**config.mk**
```make
export PLATFORM = asap7
export DESIGN_NAME = if_id_skid_reg
export DESIGN_NICKNAME = d
export VERILOG_FILES = /design/src/rtl/if_id_skid_reg.sv
export SDC_FILE = /design/constraint.sdc
export NUM_CORES = 1
export LEC_CHECK = 0
export BUFFER_PORTS_ARGS = -buffer_cell BUFx4_ASAP7_75t_R
export CORE_MARGIN = 3
export CORE_UTILIZATION = 30
export CORNER = WC
export DETAILED_ROUTE_END_ITERATION = 12
export PLACE_DENSITY = 0.56
export SYNTH_ARGS = -nofsm -noshare
export SYNTH_HDL_FRONTEND = slang
export SYNTH_SLANG_ARGS = --single-unit
```
**constraint.sdc**
```tcl
# times in ps, capacitances in fF
create_clock -name clk -period 410 [get_ports clk]
set_clock_uncertainty 15 [all_clocks]
set_input_delay 41 -clock clk [delete_from_list [all_inputs] [get_ports clk]]
set_output_delay 41 -clock clk [all_outputs]
set_load 0.5 [all_outputs]
```
**src/rtl/if_id_skid_reg.sv**
```systemverilog
// if_id_skid_reg: IF/ID valid/ready pipeline register with a 2-entry skid buffer, lane masking, flush and stall counter.
module if_id_skid_reg #(
    parameter int                 LANES    = 4,
    parameter int                 PC_W     = 16,
    parameter int                 INST_W   = 16,
    parameter int                 PRED_W   = 1,
    parameter logic [INST_W-1:0]  NOP_INST = '0,
    parameter int                 CNT_W    = 16
) (
    input  logic                      clk,
    input  logic                      rst_n,
    input  logic [LANES*PC_W-1:0]     pc_in,
    input  logic [LANES*INST_W-1:0]   inst_in,
    input  logic [LANES*PC_W-1:0]     recv_pc_in,
    input  logic [LANES*PRED_W-1:0]   pred_in,
    input  logic [LANES-1:0]          lane_vld_in,
    input  logic                      in_valid,
    output logic                      in_ready,
    input  logic                      flush,
    output logic [LANES*PC_W-1:0]     pc_out,
    output logic [LANES*INST_W-1:0]   inst_out,
    output logic [LANES*PC_W-1:0]     recv_pc_out,
    output logic [LANES*PRED_W-1:0]   pred_out,
    output logic [LANES-1:0]          lane_vld_out,
    output logic                      out_valid,
    input  logic                      out_ready,
    output logic [CNT_W-1:0]          stall_cycles
);
    localparam int PW = LANES*PC_W;
    localparam int IW = LANES*INST_W;
    localparam int RW = LANES*PRED_W;
    localparam logic [IW-1:0]    NOP_ALL = {LANES{NOP_INST}};
    localparam logic [CNT_W-1:0] CNT_ONE = 1;

    // State bits double as the slot valids: bit0 = m_v, bit1 = s_v
    typedef enum logic [1:0] {EMPTY = 2'b00, ONE = 2'b01, FULL = 2'b11} state_t;

    state_t           state, state_nxt;
    logic [PW-1:0]    m_pc, m_rpc, s_pc, s_rpc;
    logic [IW-1:0]    m_inst, s_inst, inst_msk;
    logic [RW-1:0]    m_pred, s_pred;
    logic [LANES-1:0] m_lv, s_lv;
    logic             acc, deq, ld_m_in, ld_m_s, ld_s_in;

    for (genvar i = 0; i < LANES; i++) begin : g_mask
        assign inst_msk[i*INST_W +: INST_W] = lane_vld_in[i] ? inst_in[i*INST_W +: INST_W] : NOP_INST;
    end

    assign in_ready     = ~state[1];
    assign out_valid    = state[0];
    assign acc          = in_valid & in_ready & (|lane_vld_in);
    assign deq          = state[0] & out_ready;
    assign pc_out       = m_pc;
    assign inst_out     = m_inst;
    assign recv_pc_out  = m_rpc;
    assign pred_out     = m_pred;
    assign lane_vld_out = m_lv;

    always_ff @(posedge clk or negedge rst_n) begin
        if (!rst_n) state <= EMPTY;
        else        state <= state_nxt;
    end

    always_comb begin
        state_nxt = state;
        ld_m_in   = 1'b0;
        ld_m_s    = 1'b0;
        ld_s_in   = 1'b0;
        if (flush) begin
            state_nxt = EMPTY;
        end else begin
            case (state)
                EMPTY: begin
                    ld_m_in   = acc;
                    state_nxt = acc ? ONE : EMPTY;
                end
                ONE: begin
                    ld_m_in   = acc & deq;
                    ld_s_in   = acc & ~deq;
                    state_nxt = (acc & ~deq) ? FULL : (~acc & deq) ? EMPTY : ONE;
                end
                FULL: begin
                    ld_m_s    = deq;
                    state_nxt = deq ? ONE : FULL;
                end
                default: state_nxt = EMPTY;
            endcase
        end
    end

    always_ff @(posedge clk or negedge rst_n) begin
        if (!rst_n) begin
            m_pc   <= '0;
            m_rpc  <= '0;
            m_inst <= NOP_ALL;
            m_pred <= '0;
            m_lv   <= '0;
        end else if (flush) begin
            m_inst <= NOP_ALL;
            m_pred <= '0;
            m_lv   <= '0;
        end else if (ld_m_in) begin
            m_pc   <= pc_in;
            m_rpc  <= recv_pc_in;
            m_inst <= inst_msk;
            m_pred <= pred_in;
            m_lv   <= lane_vld_in;
        end else if (ld_m_s) begin
            m_pc   <= s_pc;
            m_rpc  <= s_rpc;
            m_inst <= s_inst;
            m_pred <= s_pred;
            m_lv   <= s_lv;
        end
    end

    always_ff @(posedge clk or negedge rst_n) begin
        if (!rst_n) begin
            s_pc   <= '0;
            s_rpc  <= '0;
            s_inst <= NOP_ALL;
            s_pred <= '0;
            s_lv   <= '0;
        end else if (flush) begin
            s_inst <= NOP_ALL;
            s_pred <= '0;
            s_lv   <= '0;
        end else if (ld_s_in) begin
            s_pc   <= pc_in;
            s_rpc  <= recv_pc_in;
            s_inst <= inst_msk;
            s_pred <= pred_in;
            s_lv   <= lane_vld_in;
        end
    end

    always_ff @(posedge clk or negedge rst_n) begin
        if (!rst_n)                                                  stall_cycles <= '0;
        else if (state[0] & ~out_ready & ~flush & ~(&stall_cycles)) stall_cycles <= stall_cycles + CNT_ONE;
    end
endmodule

```
==> metrics.md, run 1 <==
| Metric | Value |
|---|---|
| CTS tree | `built` |
| Setup Viol. Count Final | `347` |
| Largest area contributor in the netlist | `DFFASRHQNx1` |
| First-pass GRT wire length | `13,200 um` |
| Critical path startpoint category | `flop` |
| Vias in the first global route | `22,200` |
| Mapped Cells | `1,868` |
| Die Span X | `36.3 um` |
| Routed WL | `9090 um` |
| Die Span Y | `36.3 um` |
| Overall power | `2.60 mW` |
| Ratio of cells with drive above 1 in the final layout | `39.8%` |
| Grt ovf | `0` |
| # IOs | `423` |
| Input/output buffers | `422` |
| Most common cell after layout, fill and taps aside | `BUFx2` |
| Synthesized area per cell | `0.147 um2` |
| R2r worst-path depth | `6` |
| Critical Path Max Stage Delay | `114 ps` |
| Hold EP | `s_pc[34]` |
| Sinks on Clock Net | `418` |
| Min-Delay Startpoint | `pc_in[34]` |
| Number of remaining DRC errors | `0` |
| R2R Setup Slk | `-41 ps` |
| Yosys cell types | `26` |
| Final period util | `110%` |
| Synth warn | `1` |
| Die area | `1320 um2` |
| HP Class | `in2reg` |
| Status | `finished, violations left` |
| Hold depth | `5` |
| Clock latency on the worst-skew pair | `142 ps` |
| Final Hold Fails | `0` |
| Clock transition at path regs | `23 ps` |
| Synth top area cells | `DFFASRHQNx1 58%, AO21x1 10%, AO32x1 9.8%` |
| Worst r2r dst | `recv_pc_out[20]` |
| Vias per cell | `6.62` |
| Root Buffer | `BUFx8` |
| CP bufs+invs | `2` |
| Synth top area share | `57.5%` |
| # fillers | `4,190` |
| CTS buffer count | `26` |
| Initial detailed-routing violation count | `581` |
| GPL Wtd Cong | `0.575` |
| Largest net degree at the start of global routing | `81` |
| Nets | `3,583` |
| PD cells | `6330 nW/um2` |
| Pre-Repair DR Iteration Count | `4` |
| Post-synthesis sequential area ratio | `57.5%` |
| Crit path max-delay family | `flip-flops` |
| Hold_ws | `8.16 ps` |
| Tot GR Track Use | `7.85%` |
| Dpl hpwl | `6360 um` |
| CP Max Fanout | `19` |
| Syn Std Cell Area | `275 um2` |
| CP max stage cell | `DFFASRHQNx1` |
| Wirelength per Cell | `2.47 um` |
| CORE AREA | `906 um2` |
| Headroom to the max-slew limit | `5.96%` |
| Clock buffer depth | `3` |
| Ant. Diodes | `0` |
| Post-Layout Cell Count | `3,673` |
| Remaining antenna violation count | `0` |
| Placement Setup Slack | `-63.9 ps` |
| Leakage Power | `4350 nW` |
| Slew @ Worst Pin | `301 ps` |
| Critical path arrival | `539 ps` |
| Commonest non-fill, non-tap cells in the layout | `749 x BUFx2, 422 x BUFx4, 418 x DFFASRHQNx1, 418 x TIEHIx1, 417 x INVx1` |
| Setup TNS | `-6793 ps` |
| Setup CP Type | `reg2reg` |
| Rows | `111` |
| Worst path cell trace | `OA211x2 -> AND3x4 -> NOR2x1 -> BUFx10 -> BUFx12f -> AO21x1` |
| Final Max Tran Viols | `0` |
| Peak supply drop | `2.87 mV` |
| MaxCap Viol Count | `0` |
| Setup ws final | `-41.3 ps` |
| R2R Path Start | `state[0]` |
| RSZ-0062 raised after global routing | `yes` |
| H-tree levels | `1` |
| Placed cell areas | `342 um2` |
| #FFs+latches synth | `418` |
| Crit path time final | `451 ps` |
| Failing checks | `setup timing` |
| Final core area utilization | `45.3%` |
| Via Count | `24,300` |
| Placed cell count | `2,904` |
| Initial Util | `30.4%` |
| Critical Path Sink Type | `flop` |
| WP data required | `498 ps` |
| Final instance area | `410 um2` |
| Area Overhead vs Synth | `48.9%` |
| Max Clk Rate | `2.22 GHz` |
sequential cells by signal, summed over array words and instances (netlist names):
register / count
pred_out: 4
s_pc: 64
pc_out: 64
recv_pc_out: 64
s_inst: 64
s_pred: 4
s_lv: 4
lane_vld_out: 4
s_rpc: 64
stall_cycles: 16
inst_out: 64
state: 2
worst register-to-register path, delay by kind of cell (launching register included):
kind	cells	stage delay (ps)
simple gates	2	82
flops	1	114
compound gates	2	111
buf+inv	2	93
per-layer routing:
metal	part of all wire (%)	vias to the layer above	wire length, um	global-route usage, %
M1	-	8756	-	-
M2	34	13500	3060	16.5
M3	48	1700	4340	15.9
M4	13	310	1200	3.63
M5	5.4	4	487	2.41
M6	0.022	0	2	0
M7	0	-	0	0
cell usage after synthesis:
cell type    number
OR4x1             6
AND2x2            2
BUFx6f            3
OR5x1             1
BUFx2           167
BUFx3            41
DFFASRHQNx1     418
AO221x1           4
TIEHIx1           1
OA21x2            1
INVx1           420
NAND2x1          32
AND5x1            1
AOI22x1          32
AOI21x1           3
AO21x1          323
AO222x2           4
XNOR2x2          13
AO32x1          232
AND4x1            7
NOR3x1            1
OA211x2           1
AND3x1           15
NOR2x2            2
OR3x1             2
NOR2x1          136
power by group:
group | switching, mW | internal, mW
sequential | 0.0950 | 0.971
combinational | 0.335 | 0.453
clock | 0.343 | 0.394
what timing repair did:
item / CTS / global route
setup buffers: 12 / 6
endpoints found under the setup margin: 398 / 408
pin swaps: 21 / 7
endpoints found under the hold margin: 768 / 106
gates cloned: 8 / 0
hold buffers: 596 / 102
kinds of logic after synthesis:
group,share of synthesized area (%)
AO/OA/AOI/OAI,22.5
XOR/XNOR,0.757
buffers and inverters,12.6
flip-flops,57.5
other,0.0159
AND/OR/NAND/NOR,6.67
how the worst max path moves through the flow:
stage	cells past startpoint	from	to	slack [ps]
6_report	6	state[0]	recv_pc_out[20]	-41
3_3_place_gp	7	state[0]	inst_out[31]	-56
4_1_cts	7	state[0]	inst_out[52]	-42
3_5_place_dp	7	state[0]	inst_out[35]	-64
2_1_floorplan	5	stall_cycles[1]	stall_cycles[1]	-25
5_1_grt	6	state[0]	recv_pc_out[17]	-54
area by class of cell:
cell class	instances	area (um2)	area share (%)
Clock buffer	36	9.61	2.34
Tap cell	278	8.11	1.98
Tie cell	418	18.3	4.46
Inverter	420	18.4	4.50
Clock inverter	9	0.991	0.242
Multi-Input combinational cell	818	82.5	20.1
Timing Repair Buffer	1276	114	27.7
Sequential cell	418	158	38.6
Note: power is estimated with default switching activity, not from simulation.
==> inputs of run 2 (changes only) <==
--- a/config.mk
+++ b/config.mk
@@ -10,7 +10,7 @@
 export CORE_UTILIZATION = 30
 export CORNER = WC
 export DETAILED_ROUTE_END_ITERATION = 12
-export PLACE_DENSITY = 0.56
+export PLACE_DENSITY = 0.54
 export SYNTH_ARGS = -nofsm -noshare
 export SYNTH_HDL_FRONTEND = slang
 export SYNTH_SLANG_ARGS = --single-unit
==> constraint.sdc (replaced) <==
# times in ps, capacitances in fF
create_clock -name clk -period 557 [get_ports clk]
set_clock_uncertainty 15 [all_clocks]
set_input_delay 55.7 -clock clk [delete_from_list [all_inputs] [get_ports clk]]
set_output_delay 55.7 -clock clk [all_outputs]
set_load 0.5 [all_outputs]
==> run 2 against run 1 <==
Against the previous run:
- the flow finishes with violations (slew limit)
- fmax is 18% lower
- die area stayed put
- register-to-register slack better by 48 ps
- core utilization is 2.0 points lower
- sequential cell count stayed put
- clock power is 23% lower
- final area is 4.4% lower
- sequential share of layout area is 1.8 points higher
- critical endpoint is now pc_out[59]
==> metrics.md, run 2 (synthesis gave the netlist of run 1 again) <==
| Metric | Value |
|---|---|
| Final Max Tran Viols | `47` |
| Most common cell after layout, fill and taps aside | `BUFx2` |
| Headroom to the max-slew limit | `-6.06%` |
| Placed cell count | `2,829` |
| Placement Setup Slack | `57.5 ps` |
| Slew @ Worst Pin | `339 ps` |
| Area Overhead vs Synth | `42.4%` |
| Status | `finished, violations left` |
| Ratio of cells with drive above 1 in the final layout | `36.6%` |
| Post-Layout Cell Count | `3,509` |
| R2r worst-path depth | `5` |
| Critical path arrival | `638 ps` |
| Worst path depth | `5` |
| Tot GR Track Use | `7.68%` |
| Dpl hpwl | `5970 um` |
| Setup ws final | `6.35 ps` |
| CP bufs+invs | `1` |
| Leakage Power | `3960 nW` |
| Hold depth | `5` |
| Cell Int Power | `1.37 mW` |
| PD cells | `4980 nW/um2` |
| Seq pwr share | `40.7%` |
| Initial Util | `30.4%` |
| H-tree levels | `1` |
| WP data required | `644 ps` |
| Pre-Repair DR Iteration Count | `6` |
| Switching fraction of total power | `29.5%` |
| Commonest non-fill, non-tap cells in the layout | `653 x BUFx2, 421 x BUFx4, 419 x INVx1` |
| Setup Viol. Count Final | `0` |
| HP Class | `in2reg` |
| Clock latency on the worst-skew pair | `142 ps` |
| Clock network power share | `29.2%` |
| Die area | `1320 um2` |
| Critical Path Max Stage Delay | `94 ps` |
| Final core area utilization | `43.3%` |
| Peak supply drop | `2.53 mV` |
| Critical path startpoint category | `flop` |
| Setup TNS | `0 ps` |
| Number of remaining DRC errors | `0` |
| Input/output buffers | `422` |
| Setup Buffers After CTS | `0` |
| Crit path time final | `551 ps` |
| Largest net degree at the start of global routing | `106` |
| # IOs | `423` |
| Setup CP Type | `reg2reg` |
| CP max stage cell | `DFFASRHQNx1` |
| Failing checks | `slew limit` |
| Via Count | `23,500` |
| Max Clk Rate | `1.82 GHz` |
| Hold buffer count at cts | `576` |
| CTS buffer count | `26` |
| Final period util | `98.9%` |
| Vias per cell | `6.69` |
| Remaining antenna violation count | `0` |
| Initial detailed-routing violation count | `554` |
| Net Sw Power | `576 uW` |
| Critical Path Sink Type | `flop` |
| Clock transition at path regs | `25 ps` |
| Worst path cell trace | `OA211x2 -> AND3x1 -> BUFx6f -> AO32x1 -> AO21x1` |
| CP Max Fanout | `105` |
| Vias in the first global route | `21,500` |
| Crit path max-delay family | `compound AO/OA/AOI/OAI gates` |
| Routed WL | `8780 um` |
| Sinks on Clock Net | `418` |
| Hold_ws | `7.49 ps` |
| MaxCap Viol Count | `0` |
| CTS tree | `built` |
| Final Hold Fails | `0` |
| Rows | `111` |
| CORE AREA | `906 um2` |
| GPL Wtd Cong | `0.563` |
| Gate power share | `30.1%` |
| Die Span X | `36.3 um` |
| Wirelength per Cell | `2.50 um` |
| Clock buffer depth | `3` |
| Die Span Y | `36.3 um` |
| First-pass GRT wire length | `12,800 um` |
| Grt ovf | `0` |
| Ant. Diodes | `0` |
| Root Buffer | `BUFx8` |
| Nets | `3,417` |
-- run 2: cell types whose count changed in the layout (fill, tap and decap cells not counted), sizes merged --
cell     change
INV          +1
BUF        -164
CKINVDC      -1
-- run 2: layout make-up --
| cell class | count | area [um2] |
|---|---|---|
| fill | 4449 | 514 |
| inverter | 420 | 18.4 |
| clock inverter | 9 | 0.802 |
| sequential | 418 | 158 |
| clock buffer | 38 | 10.3 |
| multi-input combinational | 818 | 82.3 |
| tie | 418 | 18.3 |
| tap | 278 | 8.11 |
| timing repair buffer | 1110 | 95.4 |
-- run 2: metrics by stage --
step	total power [mW]	instance area, um2
after floorplan	1.07	294
after global placement	1.28	334
after detailed placement	1.28	334
after CTS	1.96	388
after global routing	2.03	392
final	1.95	392
-- run 2: worst paths after layout --
kind / from / end / slack [ps]
max: state[0] / pc_out[59] / 6
min: inst_in[40] / inst_out[40] / 7
max reg2reg: state[0] / pc_out[59] / 6
min reg2reg: inst_out[57] / inst_out[57] / 68
max in group asynchronous: rst_n / pc_out[59] / 412
min in group asynchronous: rst_n / inst_out[2] / 24
-- run 2: power groups by stage --
stage          logic, mW  registers, mW  clock network (mW)
2_1_floorplan      0.280          0.793                   0
3_3_place_gp       0.475          0.802                   0
3_5_place_dp       0.478          0.804                   0
4_1_cts            0.585          0.793               0.581
5_1_grt            0.624          0.800               0.603
6_report           0.587          0.793               0.571
-- run 2: layer usage --
| metal | GRT usage (%) | routed length, um |
|---|---|---|
| M4 | 3.94 | 1260 |
| M5 | 2.54 | 487 |
| M2 | 16.4 | 2970 |
| M7 | 0 | 0 |
| M6 | 0 | 0 |
| M3 | 14.9 | 4060 |
-- run 2: worst register-to-register path, stage by stage (launching register included) --
cell and delay [ps]:
DFFASRHQNx1 94, OA211x2 61, AND3x1 57, BUFx6f 74, AO32x1 182, AO21x1 27
